The PDK used here is IHP SG13G2 with a modified .lib file: the timing, capacitance and power values were changed, while the .lef, .gds and wire RC files are unchanged. All results below are for the modified .lib, and differ from what the original PDK gives.

===== config.mk =====
export PLATFORM = ihp-sg13g2
export DESIGN_NAME = arp_sequencer
export DESIGN_NICKNAME = d
export VERILOG_FILES = /design/src/rtl/arp_pkg.sv /design/src/rtl/arp_sequencer_note_divider.sv /design/src/rtl/arp_sequencer.sv
export SDC_FILE = /design/constraint.sdc
export NUM_CORES = 1
export LEC_CHECK = 0
export BUFFER_PORTS_ARGS = -buffer_cell sg13g2_buf_1
export CORE_ASPECT_RATIO = 0.7
export CORE_MARGIN = 17
export CORE_UTILIZATION = 69
export CTS_CLUSTER_DIAMETER = 40
export CTS_CLUSTER_SIZE = 7
export DETAILED_ROUTE_END_ITERATION = 7
export LIB_FILES = /design/modified/sg13g2_stdcell_typ_1p20V_25C.lib
export PLACE_DENSITY = 0.95
export RECOVER_POWER = 100
export SLEW_MARGIN = 20
export SYNTH_ARGS = -nofsm -noshare
export SYNTH_HDL_FRONTEND = slang
export SYNTH_SLANG_ARGS = --single-unit

===== constraint.sdc =====
create_clock -name CLK100MHZ -period 7.8 [get_ports CLK100MHZ]
set_input_delay 0.39 -clock CLK100MHZ [delete_from_list [all_inputs] [get_ports CLK100MHZ]]
set_output_delay 0.39 -clock CLK100MHZ [all_outputs]
set_load 0.1 [all_outputs]

===== src/rtl/arp_pkg.sv =====
// Shared definitions for the arpeggio sequencer.
// Holds the note-state encoding, the interval ratio multipliers applied to the
// base sample period, default timing parameters, and small helper functions.
package arp_pkg;

  typedef enum logic [1:0] {
    N0 = 2'd0,   // root
    N1 = 2'd1,   // ~third
    N2 = 2'd2,   // ~fifth
    N3 = 2'd3    // octave
  } note_t;

  localparam int unsigned DEF_BASE_DIV     = 746;
  localparam int unsigned DEF_DWELL_CYCLES = 25_000_000;

  // Sample-period multipliers in sixteenths; indexed by note number.
  localparam logic [4:0] RATIO_M [4] = '{5'd16, 5'd13, 5'd11, 5'd8};

  function automatic note_t next_note(input note_t n);
    return note_t'(n + 2'd1);
  endfunction

  // Multiply by a small constant using only shifts and adds; with a constant
  // m the loop collapses to a fixed adder tree.
  function automatic logic [13:0] shift_add(input logic [9:0] f, input logic [4:0] m);
    logic [13:0] acc;
    acc = '0;
    for (int i = 0; i < 5; i++) begin
      if (m[i]) acc = acc + ({4'b0000, f} << i);
    end
    return acc;
  endfunction

endpackage


===== src/rtl/arp_sequencer_note_divider.sv =====
// note_divider: combinational sample-period divisor for the current note.
// Ports:
//   f_base  in  10  base divisor (BASE_DIV + synchronised SW)
//   note    in   2  current note state
//   divisor out 10  (f_base * M[note]) >> 4
module note_divider
  import arp_pkg::*;
(
  input  logic [9:0] f_base,
  input  note_t      note,
  output logic [9:0] divisor
);

  logic [13:0] prod;

  always_comb begin
    prod = '0;
    case (note)
      N0:      prod = shift_add(f_base, RATIO_M[0]);
      N1:      prod = shift_add(f_base, RATIO_M[1]);
      N2:      prod = shift_add(f_base, RATIO_M[2]);
      default: prod = shift_add(f_base, RATIO_M[3]);
    endcase
  end

  // Largest product is 1001*16, which fits 14 bits; >>4 always fits 10 bits.
  assign divisor = 10'(prod >> 4);

endmodule


===== src/rtl/arp_sequencer.sv =====
// arp_sequencer: steps a sine-table read address at a pitch set by SW, with an
// optional arpeggio that cycles root / third / fifth / octave.
// Ports:
//   CLK100MHZ  in   1  clock
//   rst        in   1  synchronous active-high reset
//   SW         in   8  pitch select (asynchronous, synchronised here)
//   arp_toggle in   1  one-cycle pulse, toggles arpeggio enable
//   addra      out  8  sine-table BRAM read address
//   addr_stb   out  1  high in the cycle addra takes a new value
//   note       out  2  current note (drives LED[1:0])
//   arp_en     out  1  arpeggio enable
//
// state | meaning
// N0    | root, also the idle state while the arpeggio is off
// N1    | ~major third (M=13)
// N2    | ~fifth (M=11)
// N3    | octave (M=8)
module arp_sequencer
  import arp_pkg::*;
#(
  parameter int unsigned DWELL_CYCLES = DEF_DWELL_CYCLES,
  parameter int unsigned BASE_DIV     = DEF_BASE_DIV
) (
  input  logic       CLK100MHZ,
  input  logic       rst,
  input  logic [7:0] SW,
  input  logic       arp_toggle,
  output logic [7:0] addra,
  output logic       addr_stb,
  output logic [1:0] note,
  output logic       arp_en
);

  localparam logic [9:0]  BASE_DIV_W = 10'(BASE_DIV);
  localparam logic [26:0] DWELL_LAST = 27'(DWELL_CYCLES - 1);

  logic [7:0]  sw_s1, sw_s2;
  logic [9:0]  f_base, divisor, active_div, sample_cnt;
  logic [26:0] dwell_cnt;
  note_t       note_q;
  logic        sample_tc, dwell_tc;

  assign f_base = BASE_DIV_W + {2'b00, sw_s2};

  note_divider u_note_divider (
    .f_base  (f_base),
    .note    (note_q),
    .divisor (divisor)
  );

  // >= rather than == so a corrupted counter can never run away past the period.
  assign sample_tc = (sample_cnt >= active_div - 10'd1);
  assign dwell_tc  = (dwell_cnt == DWELL_LAST);
  assign note      = note_q;

  always_ff @(posedge CLK100MHZ) begin
    if (rst) begin
      sw_s1      <= '0;
      sw_s2      <= '0;
      sample_cnt <= '0;
      active_div <= BASE_DIV_W;
      addra      <= '0;
      addr_stb   <= 1'b0;
      dwell_cnt  <= '0;
      note_q     <= N0;
      arp_en     <= 1'b0;
    end else begin
      sw_s1    <= SW;
      sw_s2    <= sw_s1;
      addr_stb <= 1'b0;

      // Divisor is only sampled at a period boundary so pitch and note changes
      // never distort the period already in progress.
      if (sample_tc) begin
        sample_cnt <= '0;
        active_div <= divisor;
        addra      <= addra + 8'd1;
        addr_stb   <= 1'b1;
      end else begin
        sample_cnt <= sample_cnt + 10'd1;
      end

      // Toggle wins over a coincident dwell terminal count.
      if (arp_toggle) begin
        arp_en    <= ~arp_en;
        note_q    <= N0;
        dwell_cnt <= '0;
      end else if (!arp_en) begin
        note_q    <= N0;
        dwell_cnt <= '0;
      end else if (dwell_tc) begin
        note_q    <= next_note(note_q);
        dwell_cnt <= '0;
      end else begin
        dwell_cnt <= dwell_cnt + 27'd1;
      end
    end
  end

endmodule


===== ihp-sg13g2_excerpts/config.mk =====
# From ihp-sg13g2/config.mk (excerpt)
# A value set with ?= is a default, which the design's own settings replace.
export DONT_USE_CELLS += \
sg13g2_lgcp_1 \
sg13g2_sighold \
sg13g2_slgcp_1 \
sg13g2_dfrbp_2
export MIN_ROUTING_LAYER    ?= Metal2
export MAX_ROUTING_LAYER    ?= Metal5

===== ihp-sg13g2_excerpts/tech.lef =====
# From ihp-sg13g2/lef/sg13g2_tech.lef (excerpt)
LAYER Metal1
  TYPE ROUTING ;
  DIRECTION HORIZONTAL ;
  PITCH 0.42 ;
  WIDTH 0.16 ;
END Metal1
LAYER Metal2
  TYPE ROUTING ;
  DIRECTION VERTICAL ;
  PITCH 0.48 ;
  WIDTH 0.20 ;
END Metal2
LAYER Metal3
  TYPE ROUTING ;
  DIRECTION HORIZONTAL ;
  PITCH 0.42 ;
  WIDTH 0.20 ;
END Metal3
LAYER Metal4
  TYPE ROUTING ;
  DIRECTION VERTICAL ;
  PITCH 0.48 ;
  WIDTH 0.20 ;
END Metal4
LAYER Metal5
  TYPE ROUTING ;
  DIRECTION HORIZONTAL ;
  PITCH 0.42 ;
  WIDTH 0.20 ;
END Metal5
# From ihp-sg13g2/lef/sg13g2_stdcell.lef (excerpt)
SITE CoreSite
  CLASS CORE ;
  SIZE 0.48 BY 3.78 ;
END CoreSite

===== ihp-sg13g2_excerpts/setRC.tcl =====
# From ihp-sg13g2/setRC.tcl (excerpt)
# Resistance in kohm and capacitance in pF, per um of wire. Final timing uses extracted values instead.
set_layer_rc -layer Metal2 -resistance 2.53519E-03 -capacitance 1.69121E-04
set_layer_rc -layer Metal3 -resistance 1.54329E-03 -capacitance 1.82832E-04
set_layer_rc -layer Metal4 -resistance 6.31424E-04 -capacitance 1.66454E-04
set_layer_rc -layer Metal5 -resistance 6.84051E-04 -capacitance 8.57431E-05
set_wire_rc -signal -resistance 2.07259E-03 -capacitance 1.73072E-04
set_wire_rc -clock -resistance 2.48603E-03 -capacitance 1.44812E-04

===== ihp-sg13g2_excerpts/modified/cells.lib =====
/* modified .lib: these are not the original PDK's values */
/* An excerpt, not the whole library; the values are the modified ones that the flow read. Cells:
   for some kinds of gate, the type with the most total area after synthesis (run 1). It also covers
   part of the worst setup path after synthesis (run 1). Delay tables are given for some arcs of
   that path, cut to the rows and columns near its slews and loads. Of an arc's conditions, only
   those that set its delay on the path are kept. The other tables are samples, cut to their first
   index points. Everything else is left out. */
/* /design/modified/sg13g2_stdcell_typ_1p20V_25C.lib (modified) */
library (sg13g2_stdcell_typ_1p20V_25C) {
  delay_model : table_lookup;
  capacitive_load_unit (1,pf);
  leakage_power_unit : "1pW";
  time_unit : "1ns";
  voltage_unit : "1V";
  input_threshold_pct_fall : 50;
  input_threshold_pct_rise : 50;
  nom_voltage : 1.2;
  output_threshold_pct_fall : 50;
  output_threshold_pct_rise : 50;
  slew_lower_threshold_pct_fall : 20;
  slew_lower_threshold_pct_rise : 20;
  slew_upper_threshold_pct_fall : 80;
  slew_upper_threshold_pct_rise : 80;
  power_lut_template (POWER_7x7ds1) {
    variable_1 : input_transition_time;
    variable_2 : total_output_net_capacitance;
  }
  lu_table_template (TIMING_DELAY_7x7ds1) {
    variable_1 : input_net_transition;
    variable_2 : total_output_net_capacitance;
  }
  power_lut_template (passive_POWER_7x1ds1) {
    variable_1 : input_transition_time;
  }
  cell (sg13g2_a21oi_1) {
    area : 9.072;
    cell_leakage_power : 127.069;
    pin (Y) {
      direction : "output";
      function : "!((A1*A2)+B1)";
      max_capacitance : 0.3;
      timing () {
        related_pin : "A1";
        timing_sense : negative_unate;
        timing_type : combinational;
        cell_rise (TIMING_DELAY_7x7ds1) {
          index_1 ("0.0186, 0.0966");
          index_2 ("0.001, 0.0234");
          values ( \
            "0.0487866, 0.185851", \
            "0.0755537, 0.219608" \
          );
        }
      }
    }
    pin (A1) {
      direction : "input";
      capacitance : 0.00250155;
      rise_capacitance : 0.00247831;
      fall_capacitance : 0.00252479;
    }
    pin (A2) {
      direction : "input";
      capacitance : 0.00253108;
      rise_capacitance : 0.00256953;
      fall_capacitance : 0.00249262;
    }
    pin (B1) {
      direction : "input";
      capacitance : 0.00238898;
      rise_capacitance : 0.0024475;
      fall_capacitance : 0.00233047;
    }
  }
  cell (sg13g2_and2_1) {
    area : 9.072;
    cell_leakage_power : 185.774;
    pin (X) {
      direction : "output";
      function : "(A*B)";
      max_capacitance : 0.3;
      timing () {
        related_pin : "B";
        timing_sense : positive_unate;
        timing_type : combinational;
        cell_rise (TIMING_DELAY_7x7ds1) {
          index_1 ("0.0966, 0.174, 0.3294");
          index_2 ("0.001, 0.0234");
          values ( \
            "0.121121, 0.203983", \
            "0.146203, 0.230491", \
            "0.182384, 0.269675" \
          );
        }
      }
    }
    pin (A) {
      direction : "input";
      capacitance : 0.00221203;
      rise_capacitance : 0.0022136;
      fall_capacitance : 0.00221044;
    }
    pin (B) {
      direction : "input";
      capacitance : 0.00220642;
      rise_capacitance : 0.00225286;
      fall_capacitance : 0.00215998;
    }
  }
  cell (sg13g2_buf_1) {
    area : 7.2576;
    cell_leakage_power : 240.491;
    pin (X) {
      direction : "output";
      function : "A";
      max_capacitance : 0.3;
    }
    pin (A) {
      direction : "input";
      capacitance : 0.00169754;
      rise_capacitance : 0.00171955;
      fall_capacitance : 0.00167554;
    }
  }
  cell (sg13g2_buf_8) {
    area : 23.5872;
    pin (X) {
      direction : "output";
      function : "A";
      max_capacitance : 2.4;
      timing () {
        related_pin : "A";
        timing_sense : positive_unate;
        timing_type : combinational;
        cell_fall (TIMING_DELAY_7x7ds1) {
          index_1 ("0.0186, 0.0966");
          index_2 ("0.001, 0.1872");
          values ( \
            "0.0844747, 0.172303", \
            "0.134265, 0.223714" \
          );
        }
      }
    }
    pin (A) {
      direction : "input";
      capacitance : 0.00642433;
      rise_capacitance : 0.00653164;
      fall_capacitance : 0.00631704;
    }
  }
  cell (sg13g2_dfrbpq_1) {
    area : 48.9888;
    cell_leakage_power : 581.988;
    pin (Q) {
      direction : "output";
      function : "IQ";
      max_capacitance : 0.3;
      timing () {
        related_pin : "CLK";
        timing_sense : non_unate;
        timing_type : rising_edge;
        cell_fall (TIMING_DELAY_7x7ds1) {
          index_1 ("0.0186, 0.0966, 0.174");
          index_2 ("0.001, 0.0234");
          values ( \
            "0.209828, 0.2844", \
            "0.260976, 0.33572", \
            "0.295361, 0.370066" \
          );
        }
      }
    }
    pin (CLK) {
      direction : "input";
      capacitance : 0.00218805;
      rise_capacitance : 0.00234579;
      fall_capacitance : 0.00200402;
      internal_power () {
        rise_power (passive_POWER_7x1ds1) {
          index_1 ("0.0186, 0.0966");
          values ( \
            "0.0122619, 0.0118332" \
          );
        }
      }
    }
    pin (D) {
      direction : "input";
      capacitance : 0.0011215;
      rise_capacitance : 0.00111353;
      fall_capacitance : 0.00112948;
    }
    pin (RESET_B) {
      direction : "input";
      capacitance : 0.00401846;
      rise_capacitance : 0.00402631;
      fall_capacitance : 0.00401192;
    }
    ff (IQ,IQN) {
      clear : "RESET_B'";
      clocked_on : "CLK";
      next_state : "D";
    }
  }
  cell (sg13g2_inv_1) {
    area : 5.4432;
    cell_leakage_power : 67.4134;
    pin (Y) {
      direction : "output";
      function : "!(A)";
      max_capacitance : 0.3;
      timing () {
        related_pin : "A";
        timing_sense : negative_unate;
        timing_type : combinational;
        cell_rise (TIMING_DELAY_7x7ds1) {
          index_1 ("0.0186, 0.0966, 0.174");
          index_2 ("0.001, 0.0234");
          values ( \
            "0.0401012, 0.165549", \
            "0.0776751, 0.248389", \
            "0.0964456, 0.314009" \
          );
        }
      }
    }
    pin (A) {
      direction : "input";
      capacitance : 0.00301082;
      rise_capacitance : 0.00306516;
      fall_capacitance : 0.0029565;
    }
  }
  cell (sg13g2_mux2_1) {
    area : 18.144;
    cell_leakage_power : 357.192;
    pin (X) {
      direction : "output";
      function : "(!S*A0)+(S*A1)";
      max_capacitance : 0.3;
      timing () {
        related_pin : "A0";
        timing_sense : positive_unate;
        timing_type : combinational;
        cell_rise (TIMING_DELAY_7x7ds1) {
          index_1 ("0.0186, 0.0966, 0.174");
          index_2 ("0.001, 0.0234, 0.039");
          values ( \
            "0.080873, 0.153164, 0.198604", \
            "0.117227, 0.189858, 0.235397", \
            "0.141965, 0.215511, 0.261196" \
          );
        }
      }
    }
    pin (A0) {
      direction : "input";
      capacitance : 0.00189077;
      rise_capacitance : 0.00191965;
      fall_capacitance : 0.00186189;
    }
    pin (A1) {
      direction : "input";
      capacitance : 0.00196153;
      rise_capacitance : 0.00199029;
      fall_capacitance : 0.00193278;
    }
    pin (S) {
      direction : "input";
      capacitance : 0.00343421;
      rise_capacitance : 0.00346568;
      fall_capacitance : 0.00340274;
    }
  }
  cell (sg13g2_nand2_1) {
    area : 7.2576;
    cell_leakage_power : 112.119;
    pin (Y) {
      direction : "output";
      function : "!(A*B)";
      max_capacitance : 0.3;
    }
    pin (A) {
      direction : "input";
      capacitance : 0.00202015;
      rise_capacitance : 0.00204935;
      fall_capacitance : 0.00199095;
    }
    pin (B) {
      direction : "input";
      capacitance : 0.00208468;
      rise_capacitance : 0.00216722;
      fall_capacitance : 0.00200214;
    }
  }
  cell (sg13g2_nand2_2) {
    area : 10.8864;
    pin (Y) {
      direction : "output";
      function : "!(A*B)";
      max_capacitance : 0.6;
      timing () {
        related_pin : "B";
        timing_sense : negative_unate;
        timing_type : combinational;
        cell_fall (TIMING_DELAY_7x7ds1) {
          index_1 ("0.174, 0.3294");
          index_2 ("0.001, 0.0468");
          values ( \
            "0.0898224, 0.256163", \
            "0.111046, 0.321946" \
          );
        }
      }
    }
    pin (A) {
      direction : "input";
      capacitance : 0.00391413;
      rise_capacitance : 0.00397895;
      fall_capacitance : 0.00384932;
    }
    pin (B) {
      direction : "input";
      capacitance : 0.00399919;
      rise_capacitance : 0.00416662;
      fall_capacitance : 0.00383176;
    }
  }
  cell (sg13g2_nor2_1) {
    area : 7.2576;
    cell_leakage_power : 111.947;
    pin (Y) {
      direction : "output";
      function : "!(A+B)";
      max_capacitance : 0.3;
      internal_power () {
        related_pin : "B";
        rise_power (POWER_7x7ds1) {
          index_1 ("0.0186, 0.0966");
          index_2 ("0.001, 0.0234, 0.039");
          values ( \
            "0.00281261, 0.00333868, 0.00334184", \
            "0.00270757, 0.00301975, 0.00306447" \
          );
        }
      }
    }
    pin (A) {
      direction : "input";
      capacitance : 0.0022501;
      rise_capacitance : 0.00222901;
      fall_capacitance : 0.00227119;
    }
    pin (B) {
      direction : "input";
      capacitance : 0.0021601;
      rise_capacitance : 0.00221465;
      fall_capacitance : 0.00210555;
    }
  }
  cell (sg13g2_nor4_2) {
    area : 21.7728;
    pin (Y) {
      direction : "output";
      function : "!(A+B+C+D)";
      max_capacitance : 0.6;
      timing () {
        related_pin : "C";
        timing_sense : negative_unate;
        timing_type : combinational;
        cell_rise (TIMING_DELAY_7x7ds1) {
          index_1 ("0.0186, 0.0966");
          index_2 ("0.001, 0.0468");
          values ( \
            "0.165596, 0.663376", \
            "0.208449, 0.710658" \
          );
        }
      }
    }
    pin (A) {
      direction : "input";
      capacitance : 0.00426157;
      rise_capacitance : 0.00421234;
      fall_capacitance : 0.0043108;
    }
    pin (B) {
      direction : "input";
      capacitance : 0.0042307;
      rise_capacitance : 0.00421786;
      fall_capacitance : 0.00424353;
    }
    pin (C) {
      direction : "input";
      capacitance : 0.00419732;
      rise_capacitance : 0.00421811;
      fall_capacitance : 0.00417654;
    }
    pin (D) {
      direction : "input";
      capacitance : 0.00409514;
      rise_capacitance : 0.00423182;
      fall_capacitance : 0.00395845;
    }
  }
  cell (sg13g2_o21ai_1) {
    area : 9.072;
    cell_leakage_power : 238.083;
    pin (Y) {
      direction : "output";
      function : "!((A1+A2)*B1)";
      max_capacitance : 0.3;
      timing () {
        related_pin : "A2";
        timing_sense : negative_unate;
        timing_type : combinational;
        cell_fall (TIMING_DELAY_7x7ds1) {
          index_1 ("0.0186, 0.0966, 0.174");
          index_2 ("0.001, 0.0234, 0.039");
          values ( \
            "0.0617362, 0.209867, 0.31064", \
            "0.098228, 0.264923, 0.366998", \
            "0.118176, 0.310314, 0.417227" \
          );
        }
      }
      internal_power () {
        related_pin : "B1";
        rise_power (POWER_7x7ds1) {
          index_1 ("0.0186, 0.0966, 0.174");
          index_2 ("0.001, 0.0234");
          values ( \
            "0.00233029, 0.00303695", \
            "0.00211926, 0.00271218", \
            "0.00232328, 0.00251313" \
          );
        }
      }
    }
    pin (A1) {
      direction : "input";
      capacitance : 0.00259609;
      rise_capacitance : 0.00266742;
      fall_capacitance : 0.00252477;
    }
    pin (A2) {
      direction : "input";
      capacitance : 0.00257226;
      rise_capacitance : 0.00271621;
      fall_capacitance : 0.00242832;
    }
    pin (B1) {
      direction : "input";
      capacitance : 0.00247142;
      rise_capacitance : 0.00254071;
      fall_capacitance : 0.00240212;
    }
  }
  cell (sg13g2_or2_1) {
    area : 9.072;
    cell_leakage_power : 137.874;
    pin (X) {
      direction : "output";
      function : "(A+B)";
      max_capacitance : 0.3;
      timing () {
        related_pin : "A";
        timing_sense : positive_unate;
        timing_type : combinational;
        cell_rise (TIMING_DELAY_7x7ds1) {
          index_1 ("0.0186, 0.0966");
          index_2 ("0.001, 0.0234, 0.039");
          values ( \
            "0.0636944, 0.138245, 0.187325", \
            "0.105689, 0.180832, 0.229971" \
          );
        }
      }
    }
    pin (A) {
      direction : "input";
      capacitance : 0.00224656;
      rise_capacitance : 0.00223796;
      fall_capacitance : 0.00225515;
    }
    pin (B) {
      direction : "input";
      capacitance : 0.00209038;
      rise_capacitance : 0.00213755;
      fall_capacitance : 0.0020432;
    }
  }
  cell (sg13g2_tiehi) {
    area : 7.2576;
    cell_leakage_power : 114.971;
    pin (L_HI) {
      direction : "output";
      function : "1";
    }
  }
  cell (sg13g2_xnor2_1) {
    area : 14.5152;
    cell_leakage_power : 239.563;
    pin (Y) {
      direction : "output";
      function : "!(A^B)";
      max_capacitance : 0.3;
      timing () {
        related_pin : "B";
        timing_sense : positive_unate;
        timing_type : combinational;
        when : "A";
        cell_rise (TIMING_DELAY_7x7ds1) {
          index_1 ("0.174, 0.3294");
          index_2 ("0.001, 0.0234");
          values ( \
            "0.212938, 0.334082", \
            "0.265708, 0.391221" \
          );
        }
      }
    }
    pin (A) {
      direction : "input";
      capacitance : 0.00550935;
      rise_capacitance : 0.00554188;
      fall_capacitance : 0.00547683;
    }
    pin (B) {
      direction : "input";
      capacitance : 0.00498654;
      rise_capacitance : 0.00500742;
      fall_capacitance : 0.00496567;
    }
  }
}

# results with the modified .lib
Yosys cells after proc, flatten, opt, wreduce, memory -nomap -nowiden
Index checks and enable logic that the tools add are counted.
{"block": "word_totals", "ff_bits": 75, "word_cells": 30, "output_inout_bits": 12, "inputBits": 11}
{"block": "classes", "addsub": 10, "muxes": 2, "n_lt_le_gt_ge": 1, "reduce_logical": 4, "n_bitwise": 1, "n_eq_ne": 3}
{"cell": "$pmux W14 S3", "count": 1}
{"cell": "$add A14 B13 Y14", "count": 2}
{"cell": "$add A27 B1 Y27 const B", "count": 1}
{"cell": "$eq A27 B25 Y1 const B", "count": 1}
{"cell": "$add A10 B12 Y13", "count": 1}
{"cell": "$add A10 B11 Y12", "count": 1}
{"cell": "$add A10 B1 Y10 const B", "count": 1}
{"cell": "$add A10 B8 Y10 const A", "count": 1}
{"cell": "$ge A10 B10 Y1", "count": 1}
{"cell": "$sub A10 B1 Y10 const B", "count": 1}
{"cell": "$add A8 B1 Y8 const B", "count": 1}
{"cell": "$reduce_or A4 Y1", "count": 1}
{"cell": "$reduce_or A3 Y1", "count": 1}
{"cell": "$add A2 B1 Y2 const B", "count": 1}
{"cell": "$eq A2 B1 Y1 const B", "count": 1}
{"cell": "$eq A2 B2 Y1 const B", "count": 1}
{"cell": "$logic_not A2 Y1", "count": 1}
{"cell": "$reduce_or A2 Y1", "count": 1}
{"cell": "$mux W1", "count": 1}
{"cell": "$not A1 Y1", "count": 1}

Longest topological paths before layout
Gate-level depths: netlist (run 1).
{"block": "logic_depth", "word_depth": 4, "depth_mapped": 14, "mapped_depth_nobuf": 11}

Cells and area by module
A second synthesis (run 1) with hierarchy kept.
{"block": "unflattened", "cells_unflattened": 859, "area_unflattened_um2": 11602.1}
{"mod": "arp_sequencer", "n_inst": 1, "cells_per_inst": 393, "seq_area_each_um2": 3674.2, "area_per_inst_um2": 6820.1}
{"mod": "note_divider", "n_inst": 1, "cells_per_inst": 466, "seq_area_each_um2": 0.0, "area_per_inst_um2": 4782.0}

Least setup slack after synthesis (run 1)
OpenSTA, ideal clock, no wires.
{"block": "synth_path", "kind": "register -> register", "start": "register active_div[0]", "end": "register addra[7]", "setup_time_ns": 0.187, "path_buffers": 2, "stages_incl_launch_ff": 13, "synth_period_minus_slack_ns": 2.572, "arrival_time_ns": 2.385, "path_slack_ns": 5.228, "required_ns": 7.613, "path_cell_list": "dfrbpq_1 buf_8 nor4_2 nand2_2 nor4_2 xnor2_1 and2_1 nand3b_1 o21ai_1 buf_4 nor4_2 xnor2_1 nor2_1"}
{"block": "synth_between", "elab_chain_len": 2}
{"item": "start: declaration", "line": "arp_sequencer.sv:38", "source": "logic [9:0] f_base, divisor, active_div, sample_cnt;"}
{"item": "start signal: assignment", "line": "arp_sequencer.sv:76", "source": "active_div <= divisor;"}
{"item": "$sub A10 B1 Y10", "line": "arp_sequencer.sv:52", "source": "assign sample_tc = (sample_cnt >= active_div - 10'd1);"}
{"item": "$ge A10 B10 Y1", "line": "arp_sequencer.sv:52"}
{"item": "end signal: assignment", "line": "arp_sequencer.sv:77", "source": "addra <= addra + 8'd1;"}
{"item": "end: declaration", "line": "arp_sequencer.sv:28", "source": "output logic [7:0] addra,"}
No other way between the ends.
A chain may end at the register's enable or synchronous reset.

Worst setup path after layout (run 1)
{"block": "layout_path", "start": "register active_div[0]", "end": "register addra[1]"}
Same word-level chain as after synthesis.

The excerpt's cells in the synthesized netlist (run 1)
{"lib_cell": "dfrbpq_1", "count": 75, "total_area_um2": 3674.2}
{"lib_cell": "nor2_1", "count": 113, "total_area_um2": 820.1}
{"lib_cell": "o21ai_1", "count": 85, "total_area_um2": 771.1}
{"lib_cell": "xnor2_1", "count": 52, "total_area_um2": 754.8}
{"lib_cell": "nand2_1", "count": 75, "total_area_um2": 544.3}
{"lib_cell": "a21oi_1", "count": 58, "total_area_um2": 526.2}
{"lib_cell": "buf_1", "count": 72, "total_area_um2": 522.5}
{"lib_cell": "mux2_1", "count": 15, "total_area_um2": 272.2}
{"lib_cell": "and2_1", "count": 18, "total_area_um2": 163.3}
{"lib_cell": "inv_1", "count": 28, "total_area_um2": 152.4}
{"lib_cell": "nor4_2", "count": 7, "total_area_um2": 152.4}
{"lib_cell": "or2_1", "count": 12, "total_area_um2": 108.9}
{"lib_cell": "buf_8", "count": 1, "total_area_um2": 23.6}
{"lib_cell": "nand2_2", "count": 1, "total_area_um2": 10.9}
{"lib_cell": "tiehi", "count": 1, "total_area_um2": 7.3}
{"lib_cell": "types not in the excerpt (18)", "count": 262, "total_area_um2": 2991.3}
{"lib_cell": "total", "count": 875, "total_area_um2": 11495.4}

Worst setup path after synthesis (run 1), arc by arc
OpenSTA, ideal clock, no wires.
{"block": "synth_launch", "kind": "register -> register", "launch_clk_at_ns": 0.0000}
{"lib_cell": "dfrbpq_1", "arc": "CLK -> Q", "edge_in_out": "rise -> fall", "in_slew_ns": 0.0000, "fanout": 1, "load_cap_pF": 0.0063, "cell_delay_ns": 0.2153}
{"lib_cell": "buf_8", "arc": "A -> X", "edge_in_out": "fall -> fall", "in_slew_ns": 0.0404, "fanout": 6, "load_cap_pF": 0.0149, "cell_delay_ns": 0.1050}
{"lib_cell": "nor4_2", "arc": "A -> Y", "edge_in_out": "fall -> rise", "in_slew_ns": 0.0295, "fanout": 4, "load_cap_pF": 0.0112, "cell_delay_ns": 0.3187}
{"lib_cell": "nand2_2", "arc": "B -> Y", "edge_in_out": "rise -> fall", "in_slew_ns": 0.2839, "fanout": 4, "load_cap_pF": 0.0106, "cell_delay_ns": 0.1465}
{"lib_cell": "nor4_2", "arc": "C -> Y", "edge_in_out": "fall -> rise", "in_slew_ns": 0.0943, "fanout": 2, "load_cap_pF": 0.0074, "cell_delay_ns": 0.2779}
{"lib_cell": "xnor2_1", "arc": "B -> Y", "edge_in_out": "rise -> rise", "in_slew_ns": 0.2343, "fanout": 1, "load_cap_pF": 0.0022, "cell_delay_ns": 0.2403}
{"lib_cell": "and2_1", "arc": "B -> X", "edge_in_out": "rise -> rise", "in_slew_ns": 0.1484, "fanout": 2, "load_cap_pF": 0.0038, "cell_delay_ns": 0.1484}
{"lib_cell": "nand3b_1", "arc": "A_N -> Y", "edge_in_out": "rise -> rise", "in_slew_ns": 0.0388, "fanout": 2, "load_cap_pF": 0.0048, "cell_delay_ns": 0.0949}
{"lib_cell": "o21ai_1", "arc": "A2 -> Y", "edge_in_out": "rise -> fall", "in_slew_ns": 0.0647, "fanout": 1, "load_cap_pF": 0.0027, "cell_delay_ns": 0.0951}
{"lib_cell": "buf_4", "arc": "A -> X", "edge_in_out": "fall -> fall", "in_slew_ns": 0.0773, "fanout": 9, "load_cap_pF": 0.0250, "cell_delay_ns": 0.1440}
{"lib_cell": "nor4_2", "arc": "B -> Y", "edge_in_out": "fall -> rise", "in_slew_ns": 0.0477, "fanout": 1, "load_cap_pF": 0.0050, "cell_delay_ns": 0.2533}
{"lib_cell": "xnor2_1", "arc": "B -> Y", "edge_in_out": "rise -> rise", "in_slew_ns": 0.2382, "fanout": 1, "load_cap_pF": 0.0022, "cell_delay_ns": 0.2414}
{"lib_cell": "nor2_1", "arc": "B -> Y", "edge_in_out": "rise -> fall", "in_slew_ns": 0.2001, "fanout": 1, "load_cap_pF": 0.0011, "cell_delay_ns": 0.1042}
{"block": "synth_path_end", "arrival_time_ns": 2.3850, "required_ns": 7.6126, "path_slack_ns": 5.2276}

# results with the modified .lib
==> reports/qor.txt, run 1 <==
Fmax -> 248 MHz
Rel. slew slack -> 64.7%
Worst Hold Class -> in -> reg
Max Cap Viol -> 0
Via count -> 6794
Period Utilization, post-route -> 51.6%
Critical path capture point type -> register
Core area -> 16300 sq um
Final slew viol count -> 0
Final core occ -> 78.2%
Setup violators final -> 0
P_int -> 1.27 mW
Largest net degree at the start of global routing -> 17
N_diodes -> 0
Initial antenna violation count -> 0
Vias per Instance -> 6.99
Synth top area cells -> dfrbpq_1 32%, nor2_1 7.1%, o21ai_1 6.7%, xnor2_1 6.6%, nand2_1 4.7%
RSZ-0062 raised after global routing -> false
Sink Count -> 75
CP cell instances -> nor4_1 -> nand2_2 -> nor4_1 -> xnor2_1 -> and2_1 -> nand3b_1 -> o21ai_1 -> buf_1 -> nor2_1 -> xnor2_1 -> nor2_1
Initial Util -> 70.7%
IO Pins -> 23
CP peak stage delay -> 0.76 ns
Area leader, netlist -> dfrbpq_1
Clock-pin slew on the worst setup and hold paths -> 0.04 ns
Sequential power share -> 39.9%
Post-synthesis area per instance -> 13.1 sq um
Clock latency on the worst-skew pair -> 0.37 ns
Synthesized instance count -> 875
DR iter-0 viols -> 677
Synth unique cells -> 33
# DRC -> 0
Register area share after synthesis -> 32.0%
Fin. Hold Viols -> 0
Wire per inst -> 27.0 microns
Worst path top cell family by delay -> simple AND/OR/NAND/NOR gates
Top cell type's share of synthesized area -> 32.0%
Type of origin of the critical path -> register
Gate power share -> 8.8%
Post-Syn Area -> 11500 sq um
Hold slack -> 0.251 ns
Critical-path top delay cell -> nor4_1
H-tree depth -> 4
Routability cong. -> 0.567
Final WL -> 26300 microns
Post-CTS setup buffers -> 0
#FFs+latches synth -> 75
Antenna Nets Post-Route -> 0
Drt pass-1 iters -> 5
Max clock buf depth -> 2
Status -> finished with violations
Yosys warnings -> 1
Synth-to-Final Area Change -> 10.5%
Clock Tree Root -> buf_8
Max-fanout violation count -> 1
Failing checks -> max-fanout violations
Post-DP HPWL -> 17500 microns
First-pass GRT wire length -> 41900 microns
Number of global-route vias before repair -> 6432
Share of cells above drive strength 1 -> 2.57%
CTS tree -> built
Worst Skew -> 0.00675 ns
Worst path bufs/invs -> 1
CTS Buf Count -> 17
GRT Residual Overflow -> 0
Critical Path RT -> 7.97 ns
Net switching power -> 0.185 mW
Chip height -> 142 microns
Final Power -> 1.46 mW
Static Leak -> 520 nW
Post-CTS sizing -> 0
Die area -> 26700 sq um
Max VDD drop -> 2.00 mV
Clk pwr share -> 51.4%
Sw Share -> 12.7%
Slew of the pin with the lowest slew margin -> 0.884 ns
TNS Setup -> 0 ns
Die X -> 188 microns
Total GRT Usage -> 13.4%
PD cells -> 115 nW/um^2
Largest fanout on the critical path -> 7
Num rows -> 28
Period minus WS final -> 4.03 ns
Critical path class -> reg -> reg
Arr. time, crit path -> 4.20 ns
Port Buffers -> 22
Cts hold-fix bufs -> 0
Nets -> 980
Tap cells -> 0
[power groups by stage]
stage	Clock (mW)	Sequential (mW)	Combinational [mW]
after floorplan	0	0.587	0.0960
after global placement	0	0.587	0.115
after detailed placement	0	0.587	0.117
after CTS	0.751	0.581	0.121
after global routing	0.769	0.581	0.136
final	0.749	0.581	0.128
[cells by family after synthesis]
group,share of synthesized area (%)
other cells,0.0631
mux,3.03
xor+xnor,9.60
flops,32.0
simple gates,28.8
buf+inv,7.96
compound gates,18.6
[state kept, by name, indices dropped and copies added, names as in the netlist]
signal and cells:
active_div 10, note 2, sw_s1 8, addra 8, arp_en 1, sample_cnt 10, sw_s2 8, dwell_cnt 27
addr_stb 1
[area by class of cell]
class | instances | area [sq um]
Fill cell | 661 | 3550
Sequential cell | 75 | 3670
Timing Repair Buffer | 96 | 697
Clock buffer | 22 | 795
Multi-Input combinational cell | 676 | 6850
Inverter | 28 | 152
Tie cell | 75 | 544
[synthesized netlist by cell type]
cell / count
nor2_1: 113
o21ai_1: 85
dfrbpq_1: 75
nand2_1: 75
buf_1: 72
a21oi_1: 58
xnor2_1: 52
nor2b_1: 38
a221oi_1: 28
inv_1: 28
nand3_1: 25
xor2_1: 24
nor3_1: 23
a21o_1: 19
buf_2: 19
a22oi_1: 18
and2_1: 18
nand2b_1: 18
mux2_1: 15
or2_1: 12
and4_1: 10
nand4_1: 10
and3_1: 8
nand3b_1: 7
nor4_2: 7
nor4_1: 5
or3_1: 4
buf_4: 3
mux4_1: 2
buf_8: 1
nand2_2: 1
or4_1: 1
tiehi: 1
[placed cells by master, fill, tap and decap left out, types with 24 or more instances in the layout]
master      n
xor2_1     24
o21ai_1    85
a21oi_1    58
nand2_1    75
a221oi_1   28
nand3_1    25
tiehi      75
xnor2_1    52
nor2b_1    38
nor2_1    113
buf_1      96
inv_1      28
dfrbpq_1   75
[worst paths after layout]
check / start / end / slack [ns] / cells after the start
max: active_div[0]$_SDFFE_PP0P_ / addra[1]$_SDFFE_PP0P_ / 3.77 / 11
min: SW[4] / sw_s1[4]$_SDFF_PP0_ / 0.25 / 2
max reg2reg: active_div[0]$_SDFFE_PP0P_ / addra[1]$_SDFFE_PP0P_ / 3.77 / 11
min reg2reg: sw_s1[7]$_SDFF_PP0_ / sw_s2[7]$_SDFF_PP0_ / 0.39 / 1
[routing by layer]
layer,track usage (%),part of all wire [%],vias up,wire length [microns]
Metal4,0.609,9.1,24,2400
Metal2,32.9,44,3147,11500
Metal5,0.220,0.87,-,229
Metal3,21.6,46,468,12200
Metal1,-,-,3155,-
[through the flow]
stage / setup WS [ns] / instance area (sq um) / std cells
floorplan: 5.23 / 12000 / 949
global placement: 4.62 / 12000 / 950
detailed placement: 4.47 / 12000 / 950
CTS: 4.33 / 12800 / 972
global route: 3.49 / 12700 / 972
finish: 3.77 / 12700 / 972
Note: power is estimated with default switching activity, not from simulation.
==> inputs of run 2 (changes only) <==
- CORE_UTILIZATION: 69 -> 58
- PLACE_DENSITY: 0.95 -> 0.9
- clock period: 7.8 -> 3.4 ns (I/O delays scaled with it)
# results with the modified .lib
==> run 2 against run 1 <==
The run still ends with max-fanout violations unresolved. First-iteration DRC count grew 5.0%. Combinational power grew 130%. Flip-flop and latch count is the same. Count of clock-buffer cells in the layout is the same.
==> reports/qor.txt, run 2 (synthesis results as in run 1) <==
Antenna Nets Post-Route -> 0
Post-DP HPWL -> 18300 microns
Fmax -> 313 MHz
Type of origin of the critical path -> register
Max Cap Viol -> 0
Critical Path RT -> 3.55 ns
Number of flip-flops in the largest register -> 27
Setup violators final -> 0
Worst path top cell family by delay -> simple AND/OR/NAND/NOR gates
Final slew viol count -> 0
Period minus WS final -> 3.20 ns
Hold Startpoint -> SW[1]
Worst Hold Class -> in -> reg
H-tree depth -> 4
DR iter-0 viols -> 711
CTS tree -> built
Worst Skew -> 0.00300 ns
Setup WS pre-CTS -> 0.388 ns
Critical path capture point type -> register
Die area -> 30700 sq um
Clk pwr share -> 51.2%
Clock latency on the worst-skew pair -> 0.36 ns
Critical-path top delay cell -> nor4_2
Sequential power share -> 40.0%
Most frequent cells in the layout -> 113 x nor2_1, 104 x buf_1, 85 x o21ai_1
Slew of the pin with the lowest slew margin -> 0.734 ns
N_diodes -> 0
Worst path bufs/invs -> 2
Tap cells -> 0
Final core occ -> 67.7%
Synth-to-Final Area Change -> 11.8%
RSZ-0062 raised after global routing -> false
Largest net degree at the start of global routing -> 17
Cell Count, Final, Fillers Out -> 985
TNS Setup -> 0 ns
Sw Share -> 12.4%
Worst setup startpoint -> sw_s2[5]$_SDFF_PP0_
WL Metal2 -> 10400 microns
Share of cells above drive strength 1 -> 3.45%
CTS Buf Count -> 17
Final worst-path setup slack -> 0.200 ns
Max clock buf depth -> 2
R2r startpoint -> sw_s2[5]$_SDFF_PP0_
PD cells -> 259 nW/um^2
Largest regs -> dwell_cnt x27, active_div x10, sample_cnt x10
Routability cong. -> 0.568
Failing checks -> max-fanout violations
Critical path class -> reg -> reg
Hold slack -> 0.0382 ns
Status -> finished with violations
Rel. slew slack -> 70.7%
Die X -> 202 microns
Post-CTS sizing -> 0
IO Pins -> 23
Wire per inst -> 24.6 microns
GRT Residual Overflow -> 0
Fin. Hold Viols -> 0
Max-fanout violation count -> 1
Num rows -> 30
Most common cell after layout, fill and taps aside -> nor2_1
Period Utilization, post-route -> 94.1%
P_int -> 2.92 mW
Initial antenna violation count -> 0
Metal3 WL -> 12100 microns
Core area -> 19000 sq um
# DRC -> 0
CP cell instances -> buf_1 -> buf_2 -> and2_1 -> xnor2_1 -> nor3_1 -> nor4_2 -> and2_1 -> o21ai_1 -> a21o_1 -> a21oi_1 -> o21ai_1 -> o21ai_1
Placed Instances -> 963
CP peak stage delay -> 0.41 ns
Largest reg by FF count -> dwell_cnt
Max VDD drop -> 9.84 mV
Total GRT Usage -> 10.6%
Cts hold-fix bufs -> 0
Port Buffers -> 22
Largest fanout on the critical path -> 8
Clock-pin slew on the worst setup and hold paths -> 0.04 ns
Vias per Instance -> 6.43
Via count -> 6338
Net switching power -> 0.412 mW
Sink Count -> 75
First-pass GRT wire length -> 39200 microns
Arr. time, crit path -> 3.35 ns
Chip height -> 152 microns
Nets -> 993
Initial Util -> 60.5%
Critical Path Most Common Cell -> o21ai_1
Final WL -> 24200 microns
Static Leak -> 821 nW
DR WL Metal4 -> 1570 microns
Gate power share -> 8.8%
Clock Tree Root -> buf_8
Post-CTS setup buffers -> 0
Number of global-route vias before repair -> 6373
Drt pass-1 iters -> 5
==> run 2: final timing paths <==
path,cells past startpoint,slack (ns),to
setup / recovery,12,0.20,active_div[4]$_SDFFE_PP0P_
setup reg to reg,12,0.20,active_div[4]$_SDFFE_PP0P_
hold / removal,2,0.04,sw_s1[1]$_SDFF_PP0_
hold reg to reg,1,0.40,sw_s2[4]$_SDFF_PP0_
==> run 2: worst register-to-register path, stage by stage, from the launching register on <==
cell and delay (ns):
dfrbpq_1 0.30, buf_1 0.28, buf_2 0.25, and2_1 0.22, xnor2_1 0.30, nor3_1 0.17, nor4_2 0.41, and2_1 0.19
o21ai_1 0.20, a21o_1 0.19, a21oi_1 0.08, o21ai_1 0.20, o21ai_1 0.22
==> run 2: power by group through the flow <==
stage | logic (mW) | registers, mW | clock network [mW]
2_1_floorplan | 0.220 | 1.35 | 0
3_3_place_gp | 0.273 | 1.35 | 0
3_5_place_dp | 0.277 | 1.35 | 0
4_1_cts | 0.282 | 1.33 | 1.72
5_1_grt | 0.315 | 1.33 | 1.76
6_report | 0.293 | 1.33 | 1.71
==> run 2: area by class of cell <==
type | count | area [sq um]
repair buffers | 109 | 800
tie cells | 75 | 544
flip-flops and latches | 75 | 3670
fillers | 927 | 6140
clock buffers | 22 | 795
inverters | 28 | 152
multi-input cells | 676 | 6890
==> run 2: metal layers <==
layer   part of all wire (%)  GRT usage [%]  up-vias
Metal1                     -              -     3167
Metal2                    43           23.4     2808
Metal3                    50           19.1      337
Metal4                   6.5          0.304       26
Metal5                  0.81         0.0896        -
==> run 2: through the flow <==
step | power [mW] | instance area [sq um]
after floorplan | 1.57 | 12000
after global placement | 1.62 | 12100
after detailed placement | 1.63 | 12100
after CTS | 3.34 | 12900
after global routing | 3.41 | 12900
final | 3.33 | 12900
==> inputs of run 3 (changes only) <==
- ABC_AREA: not set -> 1
- CORE_MARGIN: 17 -> not set
- CORE_UTILIZATION: 58 -> 56
- PLACE_DENSITY: 0.9 -> 0.89
# results with the modified .lib
==> run 3 against run 2 <==
The run still ends with max-fanout violations unresolved. Core utilization grew 0.50 points. Via count shrank 26%. Clock skew grew 0.0042 ns. Global-route usage shrank 2.1 points. Clock power is essentially flat. Combinational power shrank 22%. Sequential share of layout area grew 6.7 points. Synthesized area shrank 23%.
==> reports/qor.txt, run 3 <==
Status -> finished with violations
Failing checks -> max-fanout violations
Area leader, netlist -> dfrbpq_1
Antenna Nets Post-Route -> 0
# DRC -> 0
Critical Path Most Common Cell -> nand2_2
Initial antenna violation count -> 0
Number of flip-flops in the largest register -> 27
PD cells -> 312 nW/um^2
Die area -> 26000 sq um
Top cell type's share of synthesized area -> 41.5%
Chip height -> 140 microns
Gate power share -> 7.0%
Vias per Instance -> 5.65
Critical-path top delay cell -> dfrbpq_1
Most frequent cells in the layout -> 181 x nand2_1, 96 x inv_1, 83 x a21oi_1
Slew of the pin with the lowest slew margin -> 0.589 ns
Number of global-route vias before repair -> 4541
DR iter-0 viols -> 442
Post-route cell area -> 10400 sq um
Post-Syn Area -> 8850 sq um
Fmax -> 327 MHz
Core area -> 15300 sq um
Worst Hold Class -> in -> reg
Num rows -> 27
Tap cells -> 0
Synth-to-Final Area Change -> 17.7%
Via count -> 4709
Compound-Gate Fraction of Synth Area -> 12.0%
IO Pins -> 23
Synth top area cells -> dfrbpq_1 42%, nand2_1 15%, a21oi_1 8.5%, inv_1 5.9%, nor2_1 4.8%
Top_reg_cell synth -> dfrbpq_1
Largest regs -> dwell_cnt x27, active_div x10, sample_cnt x10
Static Leak -> 645 nW
Xor and xnor area share after synthesis -> 3.12%
Final worst-path setup slack -> 0.339 ns
Max clock buf depth -> 2
Final WL -> 15800 microns
TNS Setup -> 0 ns
Largest fanout on the critical path -> 8
Largest reg by FF count -> dwell_cnt
CTS Buf Count -> 17
Most common cell after layout, fill and taps aside -> nand2_1
Largest family of logic cells by synthesized area -> simple AND/OR/NAND/NOR gates
Critical Path RT -> 3.60 ns
Net switching power -> 0.372 mW
Sw Share -> 11.4%
Post-synthesis area per instance -> 12.5 sq um
Setup violators final -> 0
Clock-pin slew on the worst setup and hold paths -> 0.04 ns
Max VDD drop -> 11.2 mV
Share of cells above drive strength 1 -> 4.80%
Clk pwr share -> 52.1%
Largest net degree at the start of global routing -> 17
Register area share after synthesis -> 41.5%
H-tree depth -> 4
Simple-gate share of the synthesized area -> 34.5%
Routability cong. -> 0.467
Setup WS pre-CTS -> 0.465 ns
GR Util Metal4 -> 0.190%
Final Power -> 3.25 mW
Final core occ -> 68.2%
Synthesized instance count -> 706
CP peak stage delay -> 0.24 ns
Period Utilization, post-route -> 90.0%
GRT Residual Overflow -> 0
Post-DP HPWL -> 12400 microns
#FFs+latches synth -> 75
Rel. slew slack -> 76.5%
Critical path capture point type -> register
Post-synthesis mux area share -> 0%
Clock Tree Root -> buf_8
Most frequent cell after synthesis -> nand2_1
Port Buffers -> 22
Critical path class -> reg -> reg
P_int -> 2.88 mW
Final slew viol count -> 0
Period minus WS final -> 3.06 ns
Nets -> 842
Synth unique cells -> 31
CP cell instances -> inv_1 -> nand2_2 -> nor2_2 -> nand3b_1 -> nor2_2 -> nand3_1 -> or2_1 -> xnor2_1 -> a22oi_1 -> nand2_1 -> nand2_2 -> inv_2 -> nand2_2 -> inv_2 -> buf_1 -> nand2_1 -> inv_1 -> a21oi_1
Grt Metal3 use -> 12.6%
Most frequent cells after synthesis -> 181 x nand2_1, 96 x inv_1, 83 x a21oi_1
First-pass GRT wire length -> 26200 microns
Max Cap Viol -> 0
Sink Count -> 75
Total GRT Usage -> 8.54%
N_diodes -> 0
Sequential power share -> 40.9%
Grt peak-use layer -> Metal2
Arr. time, crit path -> 3.26 ns
Type of origin of the critical path -> register
Drt pass-1 iters -> 5
CTS tree -> built
Worst Skew -> 0.00721 ns
Yosys warnings -> 1
Fin. Hold Viols -> 0
Clock latency on the worst-skew pair -> 0.36 ns
Wire per inst -> 18.9 microns
Placed cell area -> 9460 sq um
Metal2 Use GR -> 22.5%
Initial Util -> 57.9%
Die X -> 185 microns
Max-fanout violation count -> 1
-- run 3: cell types whose count changed after synthesis, moves of 17 or more --
| cell | before | now |
|---|---|---|
| nand2_1 | 75 | 181 |
| o21ai_1 | 85 | 12 |
| inv_1 | 28 | 96 |
| buf_1 | 72 | 13 |
| nor2_1 | 113 | 58 |
| nor2b_1 | 38 | 2 |
| xnor2_1 | 52 | 17 |
| a221oi_1 | 28 | 2 |
| a21oi_1 | 58 | 83 |
| xor2_1 | 24 | 2 |
| nand3_1 | 25 | 42 |
-- run 3: cell type report --
cell class / count / area [sq um]
timing repair buffer: 55 / 464
clock buffer: 22 / 795
multi-input combinational: 507 / 4380
sequential: 75 / 3670
tie: 75 / 544
inverter: 100 / 559
fill: 768 / 4860
-- run 3: timing repair --
item / CTS / global route
hold buffers: 7 / 0
endpoints found under the hold margin: 7 / 0
setup buffers: 0 / 7
resized for setup: 0 / 1
endpoints found under the setup margin: 0 / 10
-- run 3: kinds of logic (layout without fill, tap and decap cells) --
| logic type | after synthesis | after routing |
|---|---|---|
| flip-flops | 75 | 75 |
| XOR/XNOR | 19 | 19 |
| buffers and inverters | 123 | 177 |
| AND/OR/NAND/NOR | 376 | 376 |
| other | 1 | 75 |
| AO/OA/AOI/OAI | 112 | 112 |
-- run 3: critical path, delay by kind of cell, from the launching register on --
kind                      cells  cell delay, ns
AOI/OAI and AO/OA             2            0.17
DFF                           1            0.24
and+or+nand+nor              10            1.51
xor gates and xnor gates      1            0.22
buffers and inverters         5            0.76
-- run 3: worst paths after layout --
kind / start / endpoint / slack [ns] / cells after the start
max: active_div[1]$_SDFFE_PP1P_ / active_div[5]$_SDFFE_PP1P_ / 0.34 / 18
min: SW[6] / sw_s1[6]$_SDFF_PP0_ / 0.02 / 2
max reg2reg: active_div[1]$_SDFFE_PP1P_ / active_div[5]$_SDFFE_PP1P_ / 0.34 / 18
min reg2reg: sw_s1[3]$_SDFF_PP0_ / sw_s2[3]$_SDFF_PP0_ / 0.35 / 1
-- run 3: layer usage --
metal,up-vias,wire [microns]
Metal5,-,33
Metal4,6,748
Metal3,163,6260
Metal2,2057,8730
Metal1,2483,-
-- run 3: metrics by stage --
| stage | hold WS, ns | cells |
|---|---|---|
| after floorplan | 0.285 | 780 |
| final | 0.0210 | 834 |
| after global routing | 0.00366 | 834 |
| after detailed placement | 0.339 | 798 |
| after global placement | 0.335 | 798 |
| after CTS | 0.00758 | 827 |
-- run 3: power groups by stage --
stage | sequential [mW] | combinational [mW] | clock (mW)
after floorplan | 1.35 | 0.173 | 0
after global placement | 1.35 | 0.203 | 0
after detailed placement | 1.35 | 0.211 | 0
after CTS | 1.33 | 0.222 | 1.71
after global routing | 1.33 | 0.255 | 1.75
final | 1.33 | 0.228 | 1.69
